$ cat src/rtl/dmem_access_unit_if.sv
`default_nettype none
// ============================================================================
// Module      : dmem_access_unit_if
// Description : Data-bus bundle between the MEM-stage load/store engine and
//               the data memory. One outstanding transaction at a time:
//               a request is held until gnt, and rvalid (loads and stores)
//               completes it no earlier than the cycle after gnt.
// Signals     : req    - bus request (master -> slave)
//               we     - 1 = write (master -> slave)
//               addr   - word-aligned byte address (master -> slave)
//               be     - byte enables (master -> slave)
//               wdata  - lane-replicated store data (master -> slave)
//               gnt    - request accepted (slave -> master)
//               rvalid - response valid (slave -> master)
//               rdata  - read data (slave -> master)
// Revision    : 1.0 - initial release
// ============================================================================
interface dmem_access_unit_if #(
  parameter int DATA_WIDTH = 32
);
  logic                  req;
  logic                  we;
  logic [DATA_WIDTH-1:0] addr;
  logic [3:0]            be;
  logic [DATA_WIDTH-1:0] wdata;
  logic                  gnt;
  logic                  rvalid;
  logic [DATA_WIDTH-1:0] rdata;

  modport master (
    output req, we, addr, be, wdata,
    input  gnt, rvalid, rdata
  );

  modport slave (
    input  req, we, addr, be, wdata,
    output gnt, rvalid, rdata
  );
endinterface
`default_nettype wire

$ cat src/rtl/dmem_access_unit.sv
`default_nettype none
// ============================================================================
// Module      : dmem_access_unit
// Description : MEM-stage load/store engine. Converts one EX->MEM access into
//               a single req/gnt + rvalid bus transaction, handling byte-lane
//               enables, store replication, load extension and fault
//               detection. stall_o freezes the upstream pipeline until the
//               access retires with a one-cycle done_o pulse.
// Ports       : clk, rst_n          - clock, async active-low reset
//               req_valid_i         - EX->MEM holds a valid instruction
//               mem_read_i/_write_i - access type (write wins if both)
//               funct3_i            - size / extension select
//               addr_i              - byte address from the ALU
//               store_data_i        - forwarded rs2 data
//               stall_o             - freeze upstream pipeline
//               done_o              - retire pulse
//               load_data_o         - extended load result (held)
//               misaligned_o        - fault flag, qualified by done_o
//               dbus                - data bus (master side)
// Parameters  : DATA_WIDTH - data/address width, only 32 is supported
// Revision    : 1.0 - initial release
// ============================================================================
module dmem_access_unit #(
  parameter int DATA_WIDTH = 32
) (
  input  logic                  clk,
  input  logic                  rst_n,
  input  logic                  req_valid_i,
  input  logic                  mem_read_i,
  input  logic                  mem_write_i,
  input  logic [2:0]            funct3_i,
  input  logic [DATA_WIDTH-1:0] addr_i,
  input  logic [DATA_WIDTH-1:0] store_data_i,
  output logic                  stall_o,
  output logic                  done_o,
  output logic [DATA_WIDTH-1:0] load_data_o,
  output logic                  misaligned_o,
  dmem_access_unit_if.master    dbus
);

  typedef enum logic [1:0] {
    S_IDLE = 2'd0,
    S_REQ  = 2'd1,
    S_WAIT = 2'd2,
    S_DONE = 2'd3
  } state_e;

  state_e                state_q;
  logic [DATA_WIDTH-1:0] addr_q;
  logic [2:0]            funct3_q;
  logic                  we_q;
  logic [3:0]            be_q;
  logic [DATA_WIDTH-1:0] wdata_q;
  logic                  req_q;
  logic                  done_q;
  logic                  misaligned_q;
  logic [DATA_WIDTH-1:0] load_data_q;

  logic                  access_d;
  logic                  we_d;
  logic                  fault_d;
  logic [3:0]            be_d;
  logic [DATA_WIDTH-1:0] wdata_d;
  logic [7:0]            lane_byte_d;
  logic [15:0]           lane_half_d;
  logic [DATA_WIDTH-1:0] load_ext_d;

  assign access_d = req_valid_i & (mem_read_i | mem_write_i);
  assign we_d     = mem_write_i;

  // Decode of the incoming access: fault, byte enables, replicated data.
  always_comb begin
    fault_d = 1'b0;
    be_d    = 4'b1111;
    wdata_d = store_data_i;
    case (funct3_i[1:0])
      2'b00: begin
        be_d    = 4'b0001 << addr_i[1:0];
        wdata_d = {4{store_data_i[7:0]}};
      end
      2'b01: begin
        be_d    = 4'b0011 << {addr_i[1], 1'b0};
        wdata_d = {2{store_data_i[15:0]}};
        fault_d = addr_i[0];
      end
      2'b10: begin
        fault_d = (addr_i[1:0] != 2'b00);
      end
      default: begin
        fault_d = 1'b1;
      end
    endcase
    // 110 has no load meaning, and no store uses the unsigned encodings.
    if (funct3_i == 3'b110 || (we_d && funct3_i[2])) begin
      fault_d = 1'b1;
    end
  end

  // Lane select and extension of the returned word, using captured fields.
  always_comb begin
    case (addr_q[1:0])
      2'b00:   lane_byte_d = dbus.rdata[7:0];
      2'b01:   lane_byte_d = dbus.rdata[15:8];
      2'b10:   lane_byte_d = dbus.rdata[23:16];
      default: lane_byte_d = dbus.rdata[31:24];
    endcase
    lane_half_d = addr_q[1] ? dbus.rdata[31:16] : dbus.rdata[15:0];
    case (funct3_q)
      3'b000:  load_ext_d = {{(DATA_WIDTH-8){lane_byte_d[7]}}, lane_byte_d};
      3'b001:  load_ext_d = {{(DATA_WIDTH-16){lane_half_d[15]}}, lane_half_d};
      3'b100:  load_ext_d = {{(DATA_WIDTH-8){1'b0}}, lane_byte_d};
      3'b101:  load_ext_d = {{(DATA_WIDTH-16){1'b0}}, lane_half_d};
      default: load_ext_d = dbus.rdata;
    endcase
  end

  always_ff @(posedge clk or negedge rst_n) begin
    if (!rst_n) begin
      state_q      <= S_IDLE;
      addr_q       <= '0;
      funct3_q     <= 3'b000;
      we_q         <= 1'b0;
      be_q         <= 4'b0000;
      wdata_q      <= '0;
      req_q        <= 1'b0;
      done_q       <= 1'b0;
      misaligned_q <= 1'b0;
      load_data_q  <= '0;
    end else begin
      case (state_q)
        S_IDLE: begin
          if (access_d) begin
            addr_q   <= addr_i;
            funct3_q <= funct3_i;
            we_q     <= we_d;
            be_q     <= be_d;
            wdata_q  <= wdata_d;
            if (fault_d) begin
              // Faults retire next cycle without touching the bus.
              state_q      <= S_DONE;
              done_q       <= 1'b1;
              misaligned_q <= 1'b1;
              load_data_q  <= '0;
            end else begin
              state_q <= S_REQ;
              req_q   <= 1'b1;
            end
          end
        end
        S_REQ: begin
          if (dbus.gnt) begin
            state_q <= S_WAIT;
            req_q   <= 1'b0;
          end
        end
        S_WAIT: begin
          if (dbus.rvalid) begin
            state_q <= S_DONE;
            done_q  <= 1'b1;
            if (!we_q) begin
              load_data_q <= load_ext_d;
            end
          end
        end
        default: begin
          // DONE ignores req_valid_i so the retiring instruction, still
          // sitting in EX->MEM this cycle, is never accepted twice.
          state_q      <= S_IDLE;
          done_q       <= 1'b0;
          misaligned_q <= 1'b0;
        end
      endcase
    end
  end

  always_comb begin
    case (state_q)
      S_IDLE:  stall_o = access_d;
      S_DONE:  stall_o = 1'b0;
      default: stall_o = 1'b1;
    endcase
  end

  assign done_o       = done_q;
  assign misaligned_o = misaligned_q;
  assign load_data_o  = load_data_q;
  assign dbus.req     = req_q;
  assign dbus.we      = we_q;
  assign dbus.addr    = {addr_q[DATA_WIDTH-1:2], 2'b00};
  assign dbus.be      = be_q;
  assign dbus.wdata   = wdata_q;

endmodule
`default_nettype wire

$ cat src/flat_wrapper.sv
// flat-port wrapper written by rule: the top's interface ports become plain ports
module dmem_access_unit_flat 
#(
  parameter int DATA_WIDTH = 32
)
  (clk, rst_n, req_valid_i, mem_read_i, mem_write_i, funct3_i, addr_i, store_data_i, stall_o, done_o, load_data_o, misaligned_o, dbus_req, dbus_we, dbus_addr, dbus_be, dbus_wdata, dbus_gnt, dbus_rvalid, dbus_rdata);
  dmem_access_unit_if #(.DATA_WIDTH(DATA_WIDTH)) dbus_i ();
  input  logic clk;
  input  logic rst_n;
  input  logic req_valid_i;
  input  logic mem_read_i;
  input  logic mem_write_i;
  input  logic [2:0] funct3_i;
  input  logic [DATA_WIDTH-1:0] addr_i;
  input  logic [DATA_WIDTH-1:0] store_data_i;
  output logic stall_o;
  output logic done_o;
  output logic [DATA_WIDTH-1:0] load_data_o;
  output logic misaligned_o;
  output wire logic [$bits(dbus_i.req)-1:0] dbus_req;
  output wire logic [$bits(dbus_i.we)-1:0] dbus_we;
  output wire logic [$bits(dbus_i.addr)-1:0] dbus_addr;
  output wire logic [$bits(dbus_i.be)-1:0] dbus_be;
  output wire logic [$bits(dbus_i.wdata)-1:0] dbus_wdata;
  input wire logic [$bits(dbus_i.gnt)-1:0] dbus_gnt;
  input wire logic [$bits(dbus_i.rvalid)-1:0] dbus_rvalid;
  input wire logic [$bits(dbus_i.rdata)-1:0] dbus_rdata;
  assign dbus_req = dbus_i.req;
  assign dbus_we = dbus_i.we;
  assign dbus_addr = dbus_i.addr;
  assign dbus_be = dbus_i.be;
  assign dbus_wdata = dbus_i.wdata;
  assign dbus_i.gnt = dbus_gnt;
  assign dbus_i.rvalid = dbus_rvalid;
  assign dbus_i.rdata = dbus_rdata;
  dmem_access_unit #(.DATA_WIDTH(DATA_WIDTH)) u_core (.clk(clk), .rst_n(rst_n), .req_valid_i(req_valid_i), .mem_read_i(mem_read_i), .mem_write_i(mem_write_i), .funct3_i(funct3_i), .addr_i(addr_i), .store_data_i(store_data_i), .stall_o(stall_o), .done_o(done_o), .load_data_o(load_data_o), .misaligned_o(misaligned_o), .dbus(dbus_i));
endmodule
$ cat config.mk
export PLATFORM = ihp-sg13g2
export DESIGN_NAME = dmem_access_unit_flat
export DESIGN_NICKNAME = d
export VERILOG_FILES = /design/src/rtl/dmem_access_unit_if.sv /design/src/rtl/dmem_access_unit.sv /design/src/flat_wrapper.sv
export SDC_FILE = /design/constraint.sdc
export NUM_CORES = 1
export LEC_CHECK = 0
export BUFFER_PORTS_ARGS = -buffer_cell sg13g2_buf_2
export CAP_MARGIN = 20
export CORE_MARGIN = 18
export CORE_UTILIZATION = 35
export DETAILED_ROUTE_END_ITERATION = 6
export PLACE_DENSITY = 0.62
export SETUP_SLACK_MARGIN = 0.5
export SLEW_MARGIN = 20
export SYNTH_ARGS = -nofsm -noshare
export SYNTH_HDL_FRONTEND = slang
export SYNTH_SLANG_ARGS = --single-unit
$ cat constraint.sdc
create_clock -name clk -period 1.6 [get_ports clk]
set_input_delay 0.32 -clock clk [delete_from_list [all_inputs] [get_ports clk]]
set_output_delay 0.32 -clock clk [all_outputs]
set_load 0.005 [all_outputs]
==> flow_metrics.env, run 1 <==
export IMPL_avgSynthCellArea_um2=18.8
export IMPL_finalPower_uw=11900
export IMPL_timing_final_crit_share_pct=70.9
export IMPL_crit_arrival_ns=0.81
export IMPL_core_area_um2=27800
export IMPL_worstMarginPinSlew_ns=0.231
export IMPL_clk_latency_ns=0.30
export IMPL_path_cells="buf_16 > o21ai_1 > buf_2 > a21oi_2 > buf_2"
export IMPL_crit_fanout=2
export IMPL_hold_class="primary input to flip-flop"
export IMPL_slowest_delay_ns=0.16
export IMPL_rows=44
export IMPL_area_delta_synth_final_pct=31.7
export IMPL_r2r_cells=5
export IMPL_p_leak_uw=1.02
export IMPL_seq_area_frac_synth_pct=54.4
export IMPL_sequentialPowerShare_pct=51.0
export IMPL_ys_types=29
export IMPL_antenna_found_initial=0
export IMPL_top_level_ports=211
export IMPL_layout_drive_gt1_share_pct=36.9
export IMPL_root_buffer="buf_8"
export IMPL_status="finished with violations"
export IMPL_detail_route_antenna_nets=0
export IMPL_critical_path_class="primary input to output pin"
export IMPL_grt_pass1_vias=4960
export IMPL_globalRouteOverflowTotal=0
export IMPL_dpl_hpwl_mm=20.3
export IMPL_drtIter0Drc=265
export IMPL_swShare_pct=24.2
export IMPL_netlist_instances=522
export IMPL_cts_num_sinks=109
export IMPL_yosysWarnings=1
export IMPL_crit_path_frequent_cell="buf_2"
export IMPL_synthesis_area_um2=9820
export IMPL_wl_mm=25.0
export IMPL_min_period_ns=1.13
export IMPL_layout_commonest_cell="buf_2"
export IMPL_start_util_pct=35.4
export IMPL_stdcell_count=772
export IMPL_min_path_cells=2
export IMPL_place_congestion=0.620
export IMPL_final_nets=877
export IMPL_htree_levels=4
export IMPL_violations="fanout limit"
export IMPL_clkPwrFrac_pct=19.2
export IMPL_wl_per_cell_um=32.3
export IMPL_grt_max_degree=17
export IMPL_nWellTaps=0
export IMPL_die_width_um=204
export IMPL_powerDensity_nw_per_um2=918
export IMPL_drv_fanout=1
export IMPL_num_vias=4576
export IMPL_p_switching_uw=2870
export IMPL_hold_viol_final=0
export IMPL_dp_cells=729
export IMPL_first_pass_iters=4
export IMPL_n_antenna_cell=0
export IMPL_grt_pass1_wl_mm=36.7
export IMPL_slew_headroom_pct=90.8
export IMPL_die_h_um=204
export IMPL_remaining_drc_errors=0
export IMPL_start_kind="primary input"
export IMPL_ys_flop_type="dfrbpq_1"
export IMPL_cts_buffers=17
export IMPL_clock_skew_ns=0.0116
export IMPL_peakVddDrop_mv=8.08
export IMPL_tns_ns=0
export IMPL_combPwrFrac_pct=29.8
export IMPL_fillerInstances=1632
export IMPL_internal_power_uw=9000
export IMPL_io_buffers=208
export IMPL_cts_tree="done"
export IMPL_die_area_um2=41400
export IMPL_rsz0062_at_grt="yes"
export IMPL_path_clk_slew_ns=0.03
export IMPL_cp_data_required_time_ns=1.28
export IMPL_gr_usage_all_layers_pct=7.93
export IMPL_ys_seq_elements=109
export IMPL_finalSetupViolCount=0
export IMPL_vias_per_cell=5.93
export IMPL_cts_buffer_depth=2
export IMPL_slowest_stage="o21ai_1"
export IMPL_cp_end_kind="output pin"
export IMPL_maxSlewViolCount=0
export IMPL_layout_common_cells="buf_2 (227), dfrbpq_1 (106), mux2_1 (69), buf_1 (52)"
export IMPL_timing_fmax_ghz=0.882
export IMPL_maxCapViolations=0
metrics by stage:
step / utilization, % / area (µm²) / hold slack [ns] / worst slack (ns)
6_report: 46.6 / 12900 / 0.203 / 0.466
4_1_cts: 45.3 / 12600 / 0.184 / 0.439
5_1_grt: 46.6 / 12900 / 0.159 / 0.412
3_5_place_dp: 41.7 / 11600 / 0.281 / 0.136
3_3_place_gp: 41.7 / 11600 / 0.277 / 0.191
2_1_floorplan: - / 9830 / 0.275 / 0.518
critical path: cells and delay by family:
family / cells / cell delay, ns
AOI/OAI and AO/OA: 2 / 0.21
buffers and inverters: 3 / 0.29
worst paths after layout:
| path | startpoint | endpoint | slack [ns] |
|---|---|---|---|
| min in group asynchronous | rst_n | u_core.addr_q[14] | 0.27 |
| hold / removal | addr_i[13] | u_core.addr_q[13] | 0.20 |
| setup reg to reg | u_core.funct3_q[0] | u_core.load_data_o[15] | 0.51 |
| setup / recovery | mem_read_i | stall_o | 0.47 |
| hold reg to reg | u_core.load_data_o[10] | u_core.load_data_o[10] | 0.29 |
| max in group asynchronous | rst_n | u_core.addr_q[2] | 0.86 |
cells in the mapped netlist (3+ instances only):
master | count | area share, %
inv_1 | 30 | 1.7
a221oi_1 | 29 | 4.3
buf_8 | 5 | 1.2
nand3_1 | 19 | 1.8
nand2_1 | 37 | 2.7
mux2_1 | 69 | 13
dfrbpq_1 | 109 | 54
nand2b_1 | 8 | 0.74
and2_1 | 4 | 0.37
a21o_1 | 7 | 0.90
nor2_1 | 20 | 1.5
a21oi_1 | 35 | 3.2
nor2b_1 | 23 | 2.1
buf_4 | 10 | 1.5
buf_2 | 12 | 1.1
nand3b_1 | 3 | 0.39
o21ai_1 | 37 | 3.4
buf_1 | 47 | 3.5
a22oi_1 | 6 | 0.66
state kept, by name (all words and copies together) (netlist names):
name,cells
u_core.misaligned_o,1
u_core.done_o,1
u_core.dbus.we,1
u_core.funct3_q,3
u_core.dbus.wdata,32
u_core.dbus.req,1
u_core.dbus.be,4
u_core.state_q,2
u_core.load_data_o,32
u_core.addr_q,32
cells by family (layout without fill, tap and decap cells):
group | count (synthesis) | after routing | share of synthesized area [%]
multiplexers | 71 | 71 | 13.5
other | 1 | 2 | 0.0739
flip-flops | 109 | 109 | 54.4
buffers and inverters | 104 | 353 | 8.92
AO/OA/AOI/OAI | 115 | 115 | 12.6
AND/OR/NAND/NOR | 122 | 122 | 10.5
power groups by stage:
stage	Clock, µW	Combinational, µW	Sequential (µW)
6_report	2280	3540	6060
5_1_grt	2420	3870	6170
4_1_cts	2320	3390	6050
3_5_place_dp	0	3290	6070
3_3_place_gp	0	3200	6040
2_1_floorplan	0	1970	5870
routing by layer:
metal	global-route usage [%]	wire length (µm)	share of wire (%)	vias to the layer above
Metal1	-	-	-	2374
Metal2	18.0	11900	48	2096
Metal3	14.1	12500	50	104
Metal4	0.0432	559	2.2	2
Metal5	0	16	0.064	-
cell type report:
type,count,area (µm²),share of cell area [%]
timing repair buffer,303,3000,23.2
inverter,30,165,1.28
clock inverter,3,16.3,0.126
tie,2,14.5,0.112
multi-input combinational,308,3650,28.2
sequential,109,5350,41.3
clock buffer,17,749,5.79
timing repair:
action                     CTS  global route
pin swaps                    4             8
hold endpoints to repair     0             0
setup buffers               13            10
gates resized for setup     25            48
hold buffers                 0             0
setup endpoints to repair   88            86
Power figures use the tool's default switching activity.
==> inputs of run 2 (changes only) <==
- ABC_AREA: not set -> 1
- PLACE_DENSITY: 0.62 -> 0.65
- clock period: 1.6 -> 1 ns (I/O delays scaled with it)
==> flow_metrics.env, run 2 <==
export IMPL_postLayoutCellArea_um2=15800
export IMPL_core_area_um2=27900
export IMPL_clock_skew_ns=0.00747
export IMPL_drtIter0Drc=265
export IMPL_holdCritStartpoint="addr_i[11]"
export IMPL_status="finished with violations"
export IMPL_detail_route_antenna_nets=0
export IMPL_yosysMostFrequentCell="nand2_1"
export IMPL_crit_family="buffers and inverters"
export IMPL_place_congestion=0.592
export IMPL_ys_types=26
export IMPL_layout_commonest_cell="buf_2"
export IMPL_timing_final_crit_share_pct=111
export IMPL_cp_end_kind="flip-flop"
export IMPL_slowest_stage="dfrbpq_2"
export IMPL_htree_levels=4
export IMPL_top_level_ports=211
export IMPL_fin_util_pct=56.9
export IMPL_cts_buffer_depth=2
export IMPL_synthTopCellsByArea="dfrbpq_1 (54%), nand2_1 (14%), mux2_1 (9.5%), buf_1 (3.7%), o21ai_1 (3.1%)"
export IMPL_die_h_um=204
export IMPL_start_util_pct=35.5
export IMPL_reg2reg_to="u_core.load_data_o[16]"
export IMPL_hold_path_end="u_core.addr_q[11]"
export IMPL_slew_headroom_pct=92.5
export IMPL_synth_top_cell_area_share_pct=54.0
export IMPL_rows=44
export IMPL_layout_common_cells="buf_2 (212), buf_1 (179), nand2_1 (147), dfrbpq_1 (65), mux2_1 (52)"
export IMPL_finalPower_uw=21600
export IMPL_setup_ws_ns=-0.106
export IMPL_slowest_delay_ns=0.20
export IMPL_path_cells="inv_2 > nor2_2 > inv_2 > o21ai_1 > nand3_1 > buf_4 > buf_2 > buf_8 > buf_8 > nand2_1 > nand2_1"
export IMPL_netlist_instances=611
export IMPL_n_antenna_cell=0
export IMPL_ys_seq_elements=109
export IMPL_gr_usage_all_layers_pct=8.34
export IMPL_min_period_ns=1.11
export IMPL_nWellTaps=0
export IMPL_maxSlewViolCount=0
export IMPL_die_area_um2=41700
export IMPL_rsz0062_at_grt="yes"
export IMPL_ys_flop_type="dfrbpq_1"
export IMPL_cp_data_required_time_ns=1.18
export IMPL_reg2reg_slack_ns=-0.11
export IMPL_maxCapViolations=0
export IMPL_timing_fmax_ghz=0.904
export IMPL_final_nets=1138
export IMPL_peakVddDrop_mv=24.5
export IMPL_synthTopCellsByCount="nand2_1 (194), dfrbpq_1 (109), mux2_1 (52)"
export IMPL_finalSetupViolCount=57
export IMPL_violations="fanout limit, setup timing"
export IMPL_yosysWarnings=1
export IMPL_avgSynthCellArea_um2=16.2
export IMPL_synthesis_area_um2=9890
export IMPL_grt_pass1_wl_mm=39.1
export IMPL_hold_class="primary input to flip-flop"
export IMPL_tns_ns=-3.33
export IMPL_num_vias=5313
export IMPL_path_clk_slew_ns=0.03
export IMPL_r2r_cells=11
export IMPL_cts_hold_buf=0
export IMPL_dpl_cell_area_um2=12600
export IMPL_hold_viol_final=0
export IMPL_start_kind="flip-flop"
export IMPL_wl_metal3_mm=12.2
export IMPL_wl_mm=26.7
export IMPL_first_pass_iters=4
export IMPL_globalRouteOverflowTotal=0
export IMPL_grt_pass1_vias=5574
export IMPL_die_width_um=204
export IMPL_p_leak_uw=0.899
export IMPL_antenna_found_initial=0
export IMPL_min_path_cells=2
export IMPL_wl_per_cell_um=25.9
export IMPL_wl_metal2_mm=14.0
export IMPL_io_buffers=208
export IMPL_clk_latency_ns=0.30
export IMPL_drv_fanout=1
export IMPL_cts_buffers=17
export IMPL_vias_per_cell=5.14
export IMPL_area_delta_synth_final_pct=60.2
export IMPL_layout_drive_gt1_share_pct=41.9
export IMPL_worstMarginPinSlew_ns=0.187
export IMPL_crit_arrival_ns=1.29
export IMPL_critical_path_class="flip-flop to flip-flop"
export IMPL_crit_fanout=8
export IMPL_root_buffer="buf_8"
export IMPL_grt_max_degree=17
export IMPL_cts_num_sinks=109
export IMPL_powerDensity_nw_per_um2=1370
export IMPL_remaining_drc_errors=0
export IMPL_dpl_hpwl_mm=20.2
export IMPL_synth_top_area_cell="dfrbpq_1"
export IMPL_seq_area_frac_synth_pct=54.0
export IMPL_worst_r2r_startpoint="u_core.state_q[1]"
export IMPL_path_buf_inv=6
export IMPL_dr_wl_metal4_um=488
export IMPL_cts_tree="done"
==> run 2: cell types whose count changed after synthesis, moves of 8 or more <==
cell / previous run / this run
nand3_1: 19 / 33
nand2_1: 37 / 194
buf_4: 10 / 2
mux2_1: 69 / 52
a221oi_1: 29 / 0
nor2b_1: 23 / 7
==> run 2: power breakdown <==
| group | switching (µW) | internal (µW) |
|---|---|---|
| clock network | 1250 | 2400 |
| logic | 3540 | 5060 |
| registers | 687 | 8690 |
==> run 2: how the worst max path moves through the flow <==
stage / from / endpoint / cells after the start
final: u_core.state_q[1] / u_core.load_data_o[16] / 11
after global routing: u_core.state_q[1] / u_core.load_data_o[19] / 11
after CTS: u_core.state_q[1] / u_core.load_data_o[7] / 11
after detailed placement: addr_i[0] / u_core.load_data_o[26] / 12
after global placement: addr_i[0] / u_core.load_data_o[26] / 12
after floorplan: funct3_i[2] / u_core.load_data_o[16] / 10
==> run 2: cell type report <==
class                      count  area [µm²]
fill                        1514       12000
sequential                   109        5420
timing repair buffer         462        5330
multi-input combinational    404        4070
clock buffer                  17         749
inverter                      36         243
clock inverter                 3        16.3
tie                            2        14.5
==> run 2: metrics by stage <==
stage               setup slack (ns)  hold WS, ns  instances
floorplan                    -0.0221        0.267        612
global placement              -0.216        0.278        887
detailed placement            -0.235        0.281        887
CTS                          -0.0634       0.0680        999
global route                  -0.166       0.0569       1033
finish                        -0.106       0.0930       1033
==> run 2: cells by family after synthesis <==
| kind of cell | synth area share, % |
|---|---|
| other cells | 0.0734 |
| xor+xnor | 0.147 |
| flops | 54.0 |
| compound gates | 7.28 |
| simple gates | 21.5 |
| buf+inv | 7.49 |
| mux | 9.54 |
==> run 2: routing by layer <==
layer	vias to the layer above	part of all wire, %	track usage [%]
Metal1	2877	-	-
Metal2	2333	53	19.9
Metal3	103	46	14.1
Metal4	0	1.8	0
Metal5	-	0	0
==> run 2: timing repair <==
item,4_1_cts,5_1_grt
hold endpoints to repair,0,0
pin swaps,15,9
setup endpoints to repair,265,212
gates resized for setup,148,60
setup buffers,92,34
==> inputs of run 3 (changes only) <==
- CORE_MARGIN: 18 -> 30
- SETUP_SLACK_MARGIN: 0.5 -> not set
==> flow_metrics.env, run 3 (same netlist as run 2, synthesis figures left out) <==
export IMPL_crit_arrival_ns=0.89
export IMPL_final_nets=1026
export IMPL_root_buffer="buf_8"
export IMPL_n_antenna_cell=0
export IMPL_setup_ws_ns=-0.0900
export IMPL_cts_num_sinks=109
export IMPL_drtIter0Drc=204
export IMPL_violations="fanout limit, setup timing"
export IMPL_worst_r2r_startpoint="u_core.state_q[1]"
export IMPL_dp_cells=891
export IMPL_hold_class="primary input to flip-flop"
export IMPL_wl_per_cell_um=29.6
export IMPL_dpl_hpwl_mm=23.0
export IMPL_peakVddDrop_mv=25.2
export IMPL_io_buffers=208
export IMPL_maxSlewViolCount=0
export IMPL_layout_common_cells="buf_2 (238), nand2_1 (164), dfrbpq_1 (106), buf_1 (77), mux2_1 (52)"
export IMPL_hold_path_end="u_core.addr_q[11]"
export IMPL_timing_fmax_ghz=0.917
export IMPL_maxCapViolations=0
export IMPL_timing_final_crit_share_pct=109
export IMPL_reg2reg_slack_ns=-0.09
export IMPL_place_congestion=0.604
export IMPL_area_delta_synth_final_pct=39.5
export IMPL_htree_levels=4
export IMPL_crit_fanout=3
export IMPL_die_width_um=228
export IMPL_cts_buffer_depth=2
export IMPL_p_leak_uw=0.989
export IMPL_r2r_cells=10
export IMPL_core_area_um2=27900
export IMPL_cts_hold_buf=0
export IMPL_die_area_um2=52000
export IMPL_nWellTaps=0
export IMPL_powerDensity_nw_per_um2=1410
export IMPL_layout_commonest_cell="buf_2"
export IMPL_rsz0062_at_grt="yes"
export IMPL_path_clk_slew_ns=0.03
export IMPL_min_period_ns=1.09
export IMPL_wl_metal3_mm=13.6
export IMPL_drv_fanout=1
export IMPL_clock_skew_ns=0.00262
export IMPL_die_h_um=228
export IMPL_critical_path_class="flip-flop to output pin"
export IMPL_num_vias=4883
export IMPL_grt_pass1_vias=5328
export IMPL_grt_max_degree=17
export IMPL_rows=44
export IMPL_detail_route_antenna_nets=0
export IMPL_min_path_cells=2
export IMPL_stdcell_count=921
export IMPL_status="finished with violations"
export IMPL_clk_latency_ns=0.30
export IMPL_layout_drive_gt1_share_pct=37.6
export IMPL_first_pass_iters=4
export IMPL_pre_cts_ws_ns=-0.177
export IMPL_cp_data_required_time_ns=0.80
export IMPL_finalSetupViolCount=33
export IMPL_reg2reg_to="u_core.load_data_o[26]"
export IMPL_antenna_found_initial=0
export IMPL_hold_viol_final=0
export IMPL_holdCritStartpoint="addr_i[11]"
export IMPL_wl_metal2_mm=13.4
export IMPL_cts_tree="done"
export IMPL_fillerInstances=1612
export IMPL_globalRouteOverflowTotal=0
export IMPL_top_level_ports=211
export IMPL_cts_buffers=17
export IMPL_start_kind="flip-flop"
export IMPL_start_util_pct=35.5
export IMPL_slew_headroom_pct=91.4
export IMPL_grt_pass1_wl_mm=39.1
export IMPL_worstMarginPinSlew_ns=0.216
export IMPL_cp_end_kind="output pin"
export IMPL_remaining_drc_errors=0
export IMPL_gr_usage_all_layers_pct=6.92
export IMPL_vias_per_cell=5.30
export IMPL_dr_wl_metal4_um=194
export IMPL_wl_mm=27.2
export IMPL_tns_ns=-2.45
==> run 3: cell count changes in the layout (fill, tap and decap cells not counted), moves of 13 or more <==
cell,before,now
buf_1,179,77
dfrbpq_1,65,106
dfrbpq_2,44,3
buf_2,212,238
buf_16,38,18
buf_8,45,27
nand2_1,147,164
nand2_2,51,34
nor2_1,9,22
nor2_2,21,8
==> run 3: final cells by class <==
class,count,area [µm²],area share (%)
flip-flops and latches,109,5350,38.8
multi-input cells,404,3930,28.5
repair buffers,350,3520,25.5
clock buffers,17,749,5.43
inverters,36,216,1.57
clock inverters,3,16.3,0.118
tie cells,2,14.5,0.105
==> run 3: per-stage QoR <==
stage	util, %	cell area [µm²]	total power, µW	hold slack, ns
5_1_grt	49.5	13800	20500	0.0536
4_1_cts	49.0	13700	19500	0.0661
3_5_place_dp	45.7	12700	15500	0.283
6_report	49.5	13800	19500	0.0889
2_1_floorplan	-	9970	12300	0.268
3_3_place_gp	45.7	12700	15400	0.281
==> run 3: worst max path at each step <==
stage / startpoint / endpoint / slack (ns) / depth (start not counted)
after floorplan: funct3_i[2] / u_core.load_data_o[16] / -0.02 / 10
after global placement: funct3_i[0] / u_core.load_data_o[4] / -0.15 / 11
after detailed placement: mem_write_i / u_core.addr_q[30] / -0.18 / 8
after CTS: u_core.state_q[1] / stall_o / -0.11 / 5
after global routing: u_core.state_q[1] / u_core.load_data_o[27] / -0.17 / 10
final: u_core.state_q[0] / stall_o / -0.09 / 5
==> run 3: worst max-delay path, stage by stage (launching register included) <==
cell and delay (ns):
dfrbpq_2 0.19, nor2_2 0.08, buf_2 0.09, nor2b_2 0.10, nor2_1 0.04, buf_2 0.08
==> run 3: layer usage <==
layer | track usage, % | part of all wire, %
Metal2 | 15.4 | 49
Metal3 | 12.5 | 50
Metal4 | 0 | 0.71
Metal5 | 0 | 0
==> run 3: timing repair <==
action | in CTS | in global routing
resized for setup | 14 | 21
setup buffers | 8 | 3
pin swaps | 2 | 15
setup endpoints to repair | 51 | 45
==> run 3: report_power, final <==
| part | total (µW) | internal [µW] | switching (µW) |
|---|---|---|---|
| clock network | 3650 | 2400 | 1240 |
| logic | 6600 | 3550 | 3050 |
| registers | 9220 | 8560 | 661 |
